File: src/rtl/timer_mc.sv
// -----------------------------------------------------------------------------
// timer_mc -- multi-channel general-purpose timer with a memory-mapped
// register window on the peripheral data bus.
//
// Each channel has a prescaler, an up-counter with compare/auto-reload,
// single-shot mode, a sticky match flag and a registered interrupt output.
// Channel n occupies addresses n*0x20 .. n*0x20+0x1F:
//   0x00 CR   [0] trg (write-1 pulse, reads 0) [1] hlt [2] sngl [3] ie
//   0x04 SR   [0] mtch (W1C) [1] act (RO) [2] capf (W1C, capture build only)
//   0x08 CNTR counter value
//   0x0C CMPR compare value
//   0x10 PSCR prescaler reload value
//   0x14 CAPR captured counter value (capture build only)
//
// Optional feature macro: TIMER_MC_CAPTURE_EN
//   defined   -> rising edge of cap_in[n] latches the counter into CAPR[n]
//                and sets capf; capf & ie also raises irq[n].
//   undefined -> cap_in is ignored, CAPR and SR[2] read 0.
//
// Ports:
//   clk     in   system clock
//   rst     in   synchronous active-high reset
//   req     in   bus request
//   gnt     out  bus grant, combinational copy of req
//   we      in   write enable
//   addr    in   [11:0] byte address within the window
//   wdata   in   [31:0] write data
//   rvalid  out  response valid, one cycle after an accepted request
//   rdata   out  [31:0] read data, valid with rvalid (0 for writes)
//   irq     out  [NUM_CH-1:0] per-channel interrupt, registered
//   cap_in  in   [NUM_CH-1:0] capture strobes
// -----------------------------------------------------------------------------
module timer_mc #(
  parameter int NUM_CH    = 4,
  parameter int CNT_WIDTH = 32,
  parameter int PSC_WIDTH = 16
) (
  input  logic              clk,
  input  logic              rst,
  input  logic              req,
  output logic              gnt,
  input  logic              we,
  input  logic [11:0]       addr,
  input  logic [31:0]       wdata,
  output logic              rvalid,
  output logic [31:0]       rdata,
  output logic [NUM_CH-1:0] irq,
  input  logic [NUM_CH-1:0] cap_in
);

  typedef enum logic {
    ST_STOPPED = 1'b0,
    ST_RUNNING = 1'b1
  } state_t;

  localparam logic [CNT_WIDTH-1:0] CNT_ONE  = CNT_WIDTH'(1);
  localparam logic [CNT_WIDTH-1:0] CNT_ZERO = {CNT_WIDTH{1'b0}};
  localparam logic [PSC_WIDTH-1:0] PSC_ONE  = PSC_WIDTH'(1);
  localparam logic [PSC_WIDTH-1:0] PSC_ZERO = {PSC_WIDTH{1'b0}};

  // Channel state
  state_t               state_q   [NUM_CH];
  logic [NUM_CH-1:0]    hlt_q;
  logic [NUM_CH-1:0]    sngl_q;
  logic [NUM_CH-1:0]    ie_q;
  logic [NUM_CH-1:0]    mtch_q;
  logic [CNT_WIDTH-1:0] cnt_q     [NUM_CH];
  logic [CNT_WIDTH-1:0] cmp_q     [NUM_CH];
  logic [PSC_WIDTH-1:0] psc_q     [NUM_CH];
  logic [PSC_WIDTH-1:0] psc_cnt_q [NUM_CH];

  // Bus response and interrupt registers
  logic                 rvalid_q;
  logic [31:0]          rdata_q;
  logic [NUM_CH-1:0]    irq_q;

  // Decode and datapath helpers
  logic                 acc_wr_s;
  logic                 acc_rd_s;
  logic [NUM_CH-1:0]    hit_s;
  logic [NUM_CH-1:0]    wr_cr_s;
  logic [NUM_CH-1:0]    wr_sr_s;
  logic [NUM_CH-1:0]    wr_cnt_s;
  logic [NUM_CH-1:0]    wr_cmp_s;
  logic [NUM_CH-1:0]    wr_psc_s;
  logic [NUM_CH-1:0]    tick_s;
  logic [NUM_CH-1:0]    match_s;
  logic [31:0]          ch_rd_s   [NUM_CH];
  logic [31:0]          rd_val_s;

  // Capture view seen by the read mux and the interrupt logic
  logic [NUM_CH-1:0]    capf_s;
  logic [CNT_WIDTH-1:0] capr_s    [NUM_CH];

  assign gnt      = req;
  assign acc_wr_s = req & we;
  assign acc_rd_s = req & ~we;

  assign rvalid   = rvalid_q;
  assign rdata    = rdata_q;
  assign irq      = irq_q;

  // Address decode, prescaler tick and compare match per channel.
  // Channel indices >= NUM_CH never hit, so those accesses fall through.
  always_comb begin
    for (int c = 0; c < NUM_CH; c++) begin
      hit_s[c]    = (addr[11:5] == 7'(c));
      wr_cr_s[c]  = acc_wr_s & hit_s[c] & (addr[4:0] == 5'h00);
      wr_sr_s[c]  = acc_wr_s & hit_s[c] & (addr[4:0] == 5'h04);
      wr_cnt_s[c] = acc_wr_s & hit_s[c] & (addr[4:0] == 5'h08);
      wr_cmp_s[c] = acc_wr_s & hit_s[c] & (addr[4:0] == 5'h0C);
      wr_psc_s[c] = acc_wr_s & hit_s[c] & (addr[4:0] == 5'h10);
      tick_s[c]   = (state_q[c] == ST_RUNNING) & ~hlt_q[c] &
                    (psc_cnt_q[c] == psc_q[c]);
      match_s[c]  = tick_s[c] & (cnt_q[c] == cmp_q[c]);
    end
  end

  // Read mux: each channel builds its register value, only the addressed
  // channel is OR-ed into the response.
  always_comb begin
    rd_val_s = 32'd0;
    for (int c = 0; c < NUM_CH; c++) begin
      ch_rd_s[c] = 32'd0;
      case (addr[4:0])
        5'h00:   ch_rd_s[c][3:0] = {ie_q[c], sngl_q[c], hlt_q[c], 1'b0};
        5'h04:   ch_rd_s[c][2:0] = {capf_s[c], (state_q[c] == ST_RUNNING), mtch_q[c]};
        5'h08:   ch_rd_s[c][CNT_WIDTH-1:0] = cnt_q[c];
        5'h0C:   ch_rd_s[c][CNT_WIDTH-1:0] = cmp_q[c];
        5'h10:   ch_rd_s[c][PSC_WIDTH-1:0] = psc_q[c];
        5'h14:   ch_rd_s[c][CNT_WIDTH-1:0] = capr_s[c];
        default: ch_rd_s[c] = 32'd0;
      endcase
      rd_val_s = rd_val_s | (ch_rd_s[c] & {32{acc_rd_s & hit_s[c]}});
    end
  end

  // Channel FSMs, counters, software-visible registers and bus response.
  // Later assignments win: trg restart over tick, SW CNTR write over tick,
  // hardware match set over SW mtch clear.
  always_ff @(posedge clk) begin
    if (rst) begin
      rvalid_q <= 1'b0;
      rdata_q  <= 32'd0;
      irq_q    <= {NUM_CH{1'b0}};
      hlt_q    <= {NUM_CH{1'b0}};
      sngl_q   <= {NUM_CH{1'b0}};
      ie_q     <= {NUM_CH{1'b0}};
      mtch_q   <= {NUM_CH{1'b0}};
      for (int c = 0; c < NUM_CH; c++) begin
        state_q[c]   <= ST_STOPPED;
        cnt_q[c]     <= CNT_ZERO;
        cmp_q[c]     <= CNT_ZERO;
        psc_q[c]     <= PSC_ZERO;
        psc_cnt_q[c] <= PSC_ZERO;
      end
    end else begin
      rvalid_q <= req;
      rdata_q  <= rd_val_s;
      for (int c = 0; c < NUM_CH; c++) begin
        irq_q[c] <= ie_q[c] & (mtch_q[c] | capf_s[c]);

        if ((state_q[c] == ST_RUNNING) && !hlt_q[c]) begin
          if (tick_s[c]) begin
            psc_cnt_q[c] <= PSC_ZERO;
            if (match_s[c]) begin
              cnt_q[c] <= CNT_ZERO;
              if (sngl_q[c]) begin
                state_q[c] <= ST_STOPPED;
              end
            end else begin
              cnt_q[c] <= cnt_q[c] + CNT_ONE;
            end
          end else begin
            psc_cnt_q[c] <= psc_cnt_q[c] + PSC_ONE;
          end
        end

        if (wr_cr_s[c]) begin
          hlt_q[c]  <= wdata[1];
          sngl_q[c] <= wdata[2];
          ie_q[c]   <= wdata[3];
          if (wdata[0]) begin
            state_q[c]   <= ST_RUNNING;
            cnt_q[c]     <= CNT_ZERO;
            psc_cnt_q[c] <= PSC_ZERO;
          end
        end

        if (wr_cnt_s[c]) begin
          cnt_q[c] <= wdata[CNT_WIDTH-1:0];
        end
        if (wr_cmp_s[c]) begin
          cmp_q[c] <= wdata[CNT_WIDTH-1:0];
        end
        if (wr_psc_s[c]) begin
          psc_q[c] <= wdata[PSC_WIDTH-1:0];
        end

        if (wr_sr_s[c] && wdata[0]) begin
          mtch_q[c] <= 1'b0;
        end
        if (match_s[c]) begin
          mtch_q[c] <= 1'b1;
        end
      end
    end
  end

`ifdef TIMER_MC_CAPTURE_EN
  logic [NUM_CH-1:0]    cap_prev_q;
  logic [NUM_CH-1:0]    capf_q;
  logic [CNT_WIDTH-1:0] capr_q [NUM_CH];
  logic [NUM_CH-1:0]    cap_rise_s;

  // Rising-edge detect against the previous strobe value; expose capture regs.
  always_comb begin
    cap_rise_s = cap_in & ~cap_prev_q;
    capf_s     = capf_q;
    for (int c = 0; c < NUM_CH; c++) begin
      capr_s[c] = capr_q[c];
    end
  end

  // Capture registers; cnt_q is sampled before this edge's tick update,
  // so a capture coinciding with a tick latches the pre-increment value.
  always_ff @(posedge clk) begin
    if (rst) begin
      cap_prev_q <= {NUM_CH{1'b0}};
      capf_q     <= {NUM_CH{1'b0}};
      for (int c = 0; c < NUM_CH; c++) begin
        capr_q[c] <= CNT_ZERO;
      end
    end else begin
      cap_prev_q <= cap_in;
      for (int c = 0; c < NUM_CH; c++) begin
        if (cap_rise_s[c]) begin
          capr_q[c] <= cnt_q[c];
        end
        if (wr_sr_s[c] && wdata[2]) begin
          capf_q[c] <= 1'b0;
        end
        if (cap_rise_s[c]) begin
          capf_q[c] <= 1'b1;
        end
      end
    end
  end
`else
  logic unused_cap_s;

  assign unused_cap_s = ^cap_in;

  // Without capture support the capture view is constant zero.
  always_comb begin
    capf_s = {NUM_CH{1'b0}};
    for (int c = 0; c < NUM_CH; c++) begin
      capr_s[c] = CNT_ZERO;
    end
  end
`endif

endmodule

File: config.mk
export PLATFORM = ihp-sg13g2
export DESIGN_NAME = timer_mc
export DESIGN_NICKNAME = d
export VERILOG_FILES = /design/src/rtl/timer_mc.sv
export SDC_FILE = /design/constraint.sdc
export NUM_CORES = 1
export LEC_CHECK = 0
export BUFFER_PORTS_ARGS = -buffer_cell sg13g2_buf_2
export CORE_MARGIN = 20
export CORE_UTILIZATION = 44
export CTS_CLUSTER_SIZE = 6
export DETAILED_ROUTE_END_ITERATION = 8
export GPL_ROUTABILITY_DRIVEN = 0
export PLACE_DENSITY_LB_ADDON = 0.1
export SETUP_SLACK_MARGIN = 0.5
export SLEW_MARGIN = 40
export SYNTH_ARGS = -nofsm -noshare
export SYNTH_HDL_FRONTEND = slang
export SYNTH_SLANG_ARGS = --single-unit
File: constraint.sdc
create_clock -name clk -period 3.64 [get_ports clk]
set_input_delay 0.364 -clock clk [delete_from_list [all_inputs] [get_ports clk]]
set_output_delay 0.364 -clock clk [all_outputs]
set_load 0.02 [all_outputs]
== Yosys cells after proc, flatten, opt, wreduce, memory -nomap -nowiden ==
Memories as Yosys holds them, arrays and structs flattened.
Cells that the tools add are included.
Word-level totals
  logic and storage cells: 382
  flip-flop bits (word level): 53
  memory bits (writable): 388
  bits of input ports: 52
  memories kept: 5
  output and inout port bits: 38
Memories
  cmp_q: depth 4, bits a word 32, rd ports 4, clocked after memory_dff 0, write ports 4, line 68  | logic [CNT_WIDTH-1:0] cmp_q [NUM_CH];
  cnt_q: depth 4, bits a word 32, rd ports 4, clocked after memory_dff 0, write ports 4, line 67  | logic [CNT_WIDTH-1:0] cnt_q [NUM_CH];
  psc_cnt_q: depth 4, bits a word 16, rd ports 4, clocked after memory_dff 0, write ports 4, line 70  | logic [PSC_WIDTH-1:0] psc_cnt_q [NUM_CH];
  psc_q: depth 4, bits a word 16, rd ports 4, clocked after memory_dff 0, write ports 4, line 69  | logic [PSC_WIDTH-1:0] psc_q [NUM_CH];
  state_q: depth 4, bits a word 1, rd ports 4, clocked after memory_dff 0, write ports 4, line 62  | state_t state_q [NUM_CH];
Cells by class
  add/subtract/negate cells: 8
  equality and inequality tests: 15
  bitwise logic cells: 102
  mux-type cells: 215
  reductions and logical operators: 18
Operators with widths (number)
  two-way mux 32 bit: 20
  two-way mux 16 bit: 16
  two-way mux 1 bit: 163
  case mux 12 bit (3 select lines): 4
  adder 32 x 1 -> 32 bit (second input constant): 4
  bitwise AND 32 bit: 4
  equality test 32 bit: 4
  case mux 16 bit (2 select lines): 4
  OR 32 bit: 3
  adder 16 x 1 -> 16 bit (second input constant): 4
  equality test 16 bit: 4
  case mux 3 bit (5 select lines): 4
  bitwise AND 1 bit: 46
  OR 1 bit: 44
  case mux 1 bit (4 select lines): 4
  equality test 7 x 2 -> 1 bit (second input constant): 2
  equality test 5 x 4 -> 1 bit (second input constant): 2
  logical AND 1 bit: 8
  nonzero test 2 bit: 4
  equality test 7 x 1 -> 1 bit (second input constant): 1
  logical NOT 7 bit: 1
  equality test 5 x 3 -> 1 bit (second input constant): 1
  equality test 5 bit (second input constant): 1
  logical NOT 5 bit: 1
  2 further kinds: 9

== Depth between registers and ports, before layout ==
  word-level depth: 13
  mapped depth: 12
  depth with buffers taken out: 7

== Least setup slack after synthesis ==
Ideal clock, no wire load.
  kind: input port to flip-flop
  start point: in addr[2]
  end point: mem psc_cnt_q[3][9]
  required time: 3.520 ns
  stages: 10
  path slack: 2.060 ns
  path buffers: 3
  setup time: 0.120 ns
  arrival time: 1.460 ns
  cells stage by stage: buf_4 > or4_1 > buf_2 > nor4_2 > a21oi_2 > or2_1 > buf_2 > nor3_1 > xnor2_1 > nor2_1
RTL lines
  start: declaration: line 43  | input logic [11:0] addr,
  end: declaration: line 70

==> out/metrics.json <==
{
  "status": {
    "status": "complete, but fails checks",
    "violations_in_the_final_reports": "max-fanout violations"
  },
  "cells_and_area": {
    "final_layout_size_suffix_gt1_frac": 0.05697,
    "n_antenna_cell": 0,
    "flow.area_growth_from_synthesis_pct": 12.18,
    "design.final.nets": 3856,
    "n_fill_cell": 6549
  },
  "drt": {
    "drt_pre_antenna_iters": 5,
    "via_per_inst": 6.371,
    "routed_wirelength_um": 127700,
    "wl_metal3_um": 59460,
    "remaining_routing_drc_violations": 0,
    "detailroute.wirelength.metal4_um": 6347,
    "wire_per_inst_um": 33.54,
    "drt_first_iter_violations": 1709,
    "antenna_violating_nets_post_route": 0,
    "vias": 24270,
    "route.layer.metal2.wl_um": 61770
  },
  "pwr": {
    "vdd_ir_drop_max_mv": 8.939,
    "total_leakage_power_nw": 3744,
    "power_per_cell_area_nw_per_um2": 223.5,
    "report.power.total_mw": 12.50
  },
  "floorplan": {
    "floorplan.rows": 88,
    "die_h_um": 376.6,
    "initial_core_util": 0.4459,
    "fp.dieArea_um2": 141800,
    "core_region_area_um2": 111800,
    "well_tap_count": 0,
    "io-pin-count": 90,
    "die_w_um": 376.6
  },
  "timing": {
    "fanout_violations": 1,
    "worst_clock_skew_ps": 18.45,
    "maxSlewHeadroom": 0.7216,
    "fin_crit_sh": 0.6417,
    "timing.final.setup_violations": 0,
    "final_hold_vio_count": 0,
    "tightestPinTransition_ps": 698.0,
    "fmax_ghz": 0.4281,
    "final_max_slew_viol_count": 0,
    "rsz0062_at_grt": "no",
    "setup-tns-final_ps": 0,
    "finalCriticalPeriod_ps": 2336
  },
  "logic_synthesis": {
    "synthCells": 3390,
    "unique_cell_type_count_in_the_yosys_netlist": 38,
    "dominantRegCellSynth": "sg13g2_dfrbpq_1",
    "synth_area_per_cell_um2": 14.70,
    "synth.most_common_cell": "sg13g2_nand2_1",
    "syn_area_um2": 49840,
    "netlist_top_cells_area": "sg13g2_dfrbpq_1, sg13g2_nand2_1, sg13g2_a22oi_1, sg13g2_o21ai_1, sg13g2_xnor2_1",
    "ys_seq_area_frac": 0.4335,
    "synth_seq_cells": 441,
    "synth_area_leader_cell": "sg13g2_dfrbpq_1",
    "synthTopCellsByCount": "sg13g2_nand2_1, sg13g2_dfrbpq_1, sg13g2_o21ai_1",
    "netlist.area_leader.share": 0.4335,
    "synth-warning-count": 1
  },
  "clock_network": {
    "clock_tree_from_tritoncts": "done",
    "cts_buffers": 91,
    "clock-root-buffer": "sg13g2_buf_16",
    "cts_post_setup_buffers_inserted": 0,
    "insertion_delay_ps": 350,
    "clkTransAtPathRegs_ps": 20,
    "post_cts.resized_instances": 0,
    "htreeDepth": 4,
    "clk_path_buf_depth": 3,
    "cts_hold_repair.buffers": 0,
    "cts.sinks": 441
  },
  "setup_path": {
    "worst_ep_arrival_time_ps": 2540,
    "critPathMaxFanout": 8,
    "setup.worst_path.start_class": "input pin",
    "path_class": "input pin to register",
    "endpoint_kind": "register",
    "cp_data_required_time_ps": 3840
  },
  "global_routing": {
    "first_global_vias": 23390,
    "initial_antenna_violation_count": 0,
    "gr-total-overflow": 0,
    "first_pass_grt_wire_length_um": 184400,
    "grt_max_degree": 17,
    "grtUsageTotal": 0.1151
  },
  "hold_path": {
    "hp-class": "input pin to register"
  },
  "place": {
    "placement.io_buffers": 85,
    "dp_hpwl_um": 101700
  },
  "flow_run": {
    "drv.max_cap_violation_count": 0
  }
}
## routing by layer
metal / part of all wire / global-route usage / vias to the layer above
Metal4: 0.050 / 0.004105 / 12
Metal5: 0.0013 / 0 / -
Metal2: 0.48 / 0.2717 / 11320
Metal3: 0.47 / 0.1925 / 832
Metal1: - / - / 12110
## critical path, stage by stage
cell	delay, ps
sg13g2_buf_2	130
sg13g2_buf_1	190
sg13g2_nand3_1	510
sg13g2_nor3_1	700
sg13g2_buf_1	300
sg13g2_buf_1	200
sg13g2_nand2_1	80
sg13g2_o21ai_1	60
## where the power goes
part           internal [mW]  total (mW)  switching (mW)
combinational         0.0743       0.290           0.216
sequential              6.57        6.57        0.000279
clock                   3.88        5.63            1.75
total                   10.5        12.5            1.97
## through the flow
stage | worst slack [ps] | area, µm² | hold slack [ps] | cells | utilization
global placement | 958.1 | 51490 | 308.6 | 3711 | 0.4607
CTS | 1338 | 55910 | 117.3 | 3809 | 0.5003
detailed placement | 933.6 | 51490 | 314.4 | 3711 | 0.4607
global route | 1090 | 55910 | 128.1 | 3809 | 0.5003
finish | 1304 | 55910 | 191.3 | 3809 | 0.5003
floorplan | 2060 | 53030 | 260.3 | 3830 | -
## sequential cells by signal, summed over array words and instances, names as in the netlist
| signal | flops |
|---|---|
| rdata | 32 |
| mtch_q | 4 |
| psc_cnt_q | 64 |
| irq | 4 |
| psc_q | 64 |
| cnt_q | 128 |
| rvalid | 1 |
| hlt_q | 4 |
| state_q | 4 |
| cmp_q | 128 |
| ie_q | 4 |
| sngl_q | 4 |
## path summary, 6_finish.rpt
check / start / slack, ps / endpoint / cells after the start
worst max-delay path: addr[3] / 1300 / cmp_q[0][12] / 8
worst min-delay path: req / 190 / rvalid / 2
worst max register to register: cnt_q[2][15] / 1350 / cnt_q[2][24] / 9
worst min register to register: cmp_q[2][20] / 320 / cmp_q[2][20] / 2
## cells in the final DEF (no fill, tap or decap), types with 3 or more instances in the layout
master,count
sg13g2_and4_1,25
sg13g2_or3_1,8
sg13g2_a22oi_1,253
sg13g2_nor2_1,256
sg13g2_xnor2_1,157
sg13g2_buf_16,97
sg13g2_nor3_2,8
sg13g2_or4_1,11
sg13g2_a21oi_1,127
sg13g2_a21o_1,13
sg13g2_xor2_1,134
sg13g2_nor4_2,9
sg13g2_nor2_2,3
sg13g2_nand4_1,82
sg13g2_nand3b_1,13
sg13g2_inv_1,78
sg13g2_nor3_1,43
sg13g2_a21oi_2,3
sg13g2_dfrbpq_1,441
sg13g2_nor4_1,66
sg13g2_buf_1,258
sg13g2_a221oi_1,3
sg13g2_and2_1,36
sg13g2_nand2b_1,212
sg13g2_o21ai_1,300
sg13g2_or2_1,20
sg13g2_and3_1,13
sg13g2_nor2b_1,47
sg13g2_nand2_1,464
sg13g2_mux2_1,19
sg13g2_nand3_1,72
sg13g2_tiehi,441
sg13g2_buf_2,91
## logic make-up after synthesis
logic type / after synthesis / share of synthesized area
DFF: 441 / 0.4335
muxes: 19 / 0.006918
and+or+nand+nor: 1392 / 0.2428
xor gates and xnor gates: 291 / 0.08476
other: 1 / 0.0001456
AOI/OAI and AO/OA: 699 / 0.1379
buffers and inverters: 547 / 0.09398
## cell type report
type	instances	area [µm²]	area share
clock buffer	98	4424	0.07911
multi-input combinational	2401	23550	0.4211
inverter	78	424.6	0.007593
sequential	441	21600	0.3864
tie	441	3201	0.05724
timing repair buffer	350	2713	0.04851
Power figures use the tool's default switching activity.
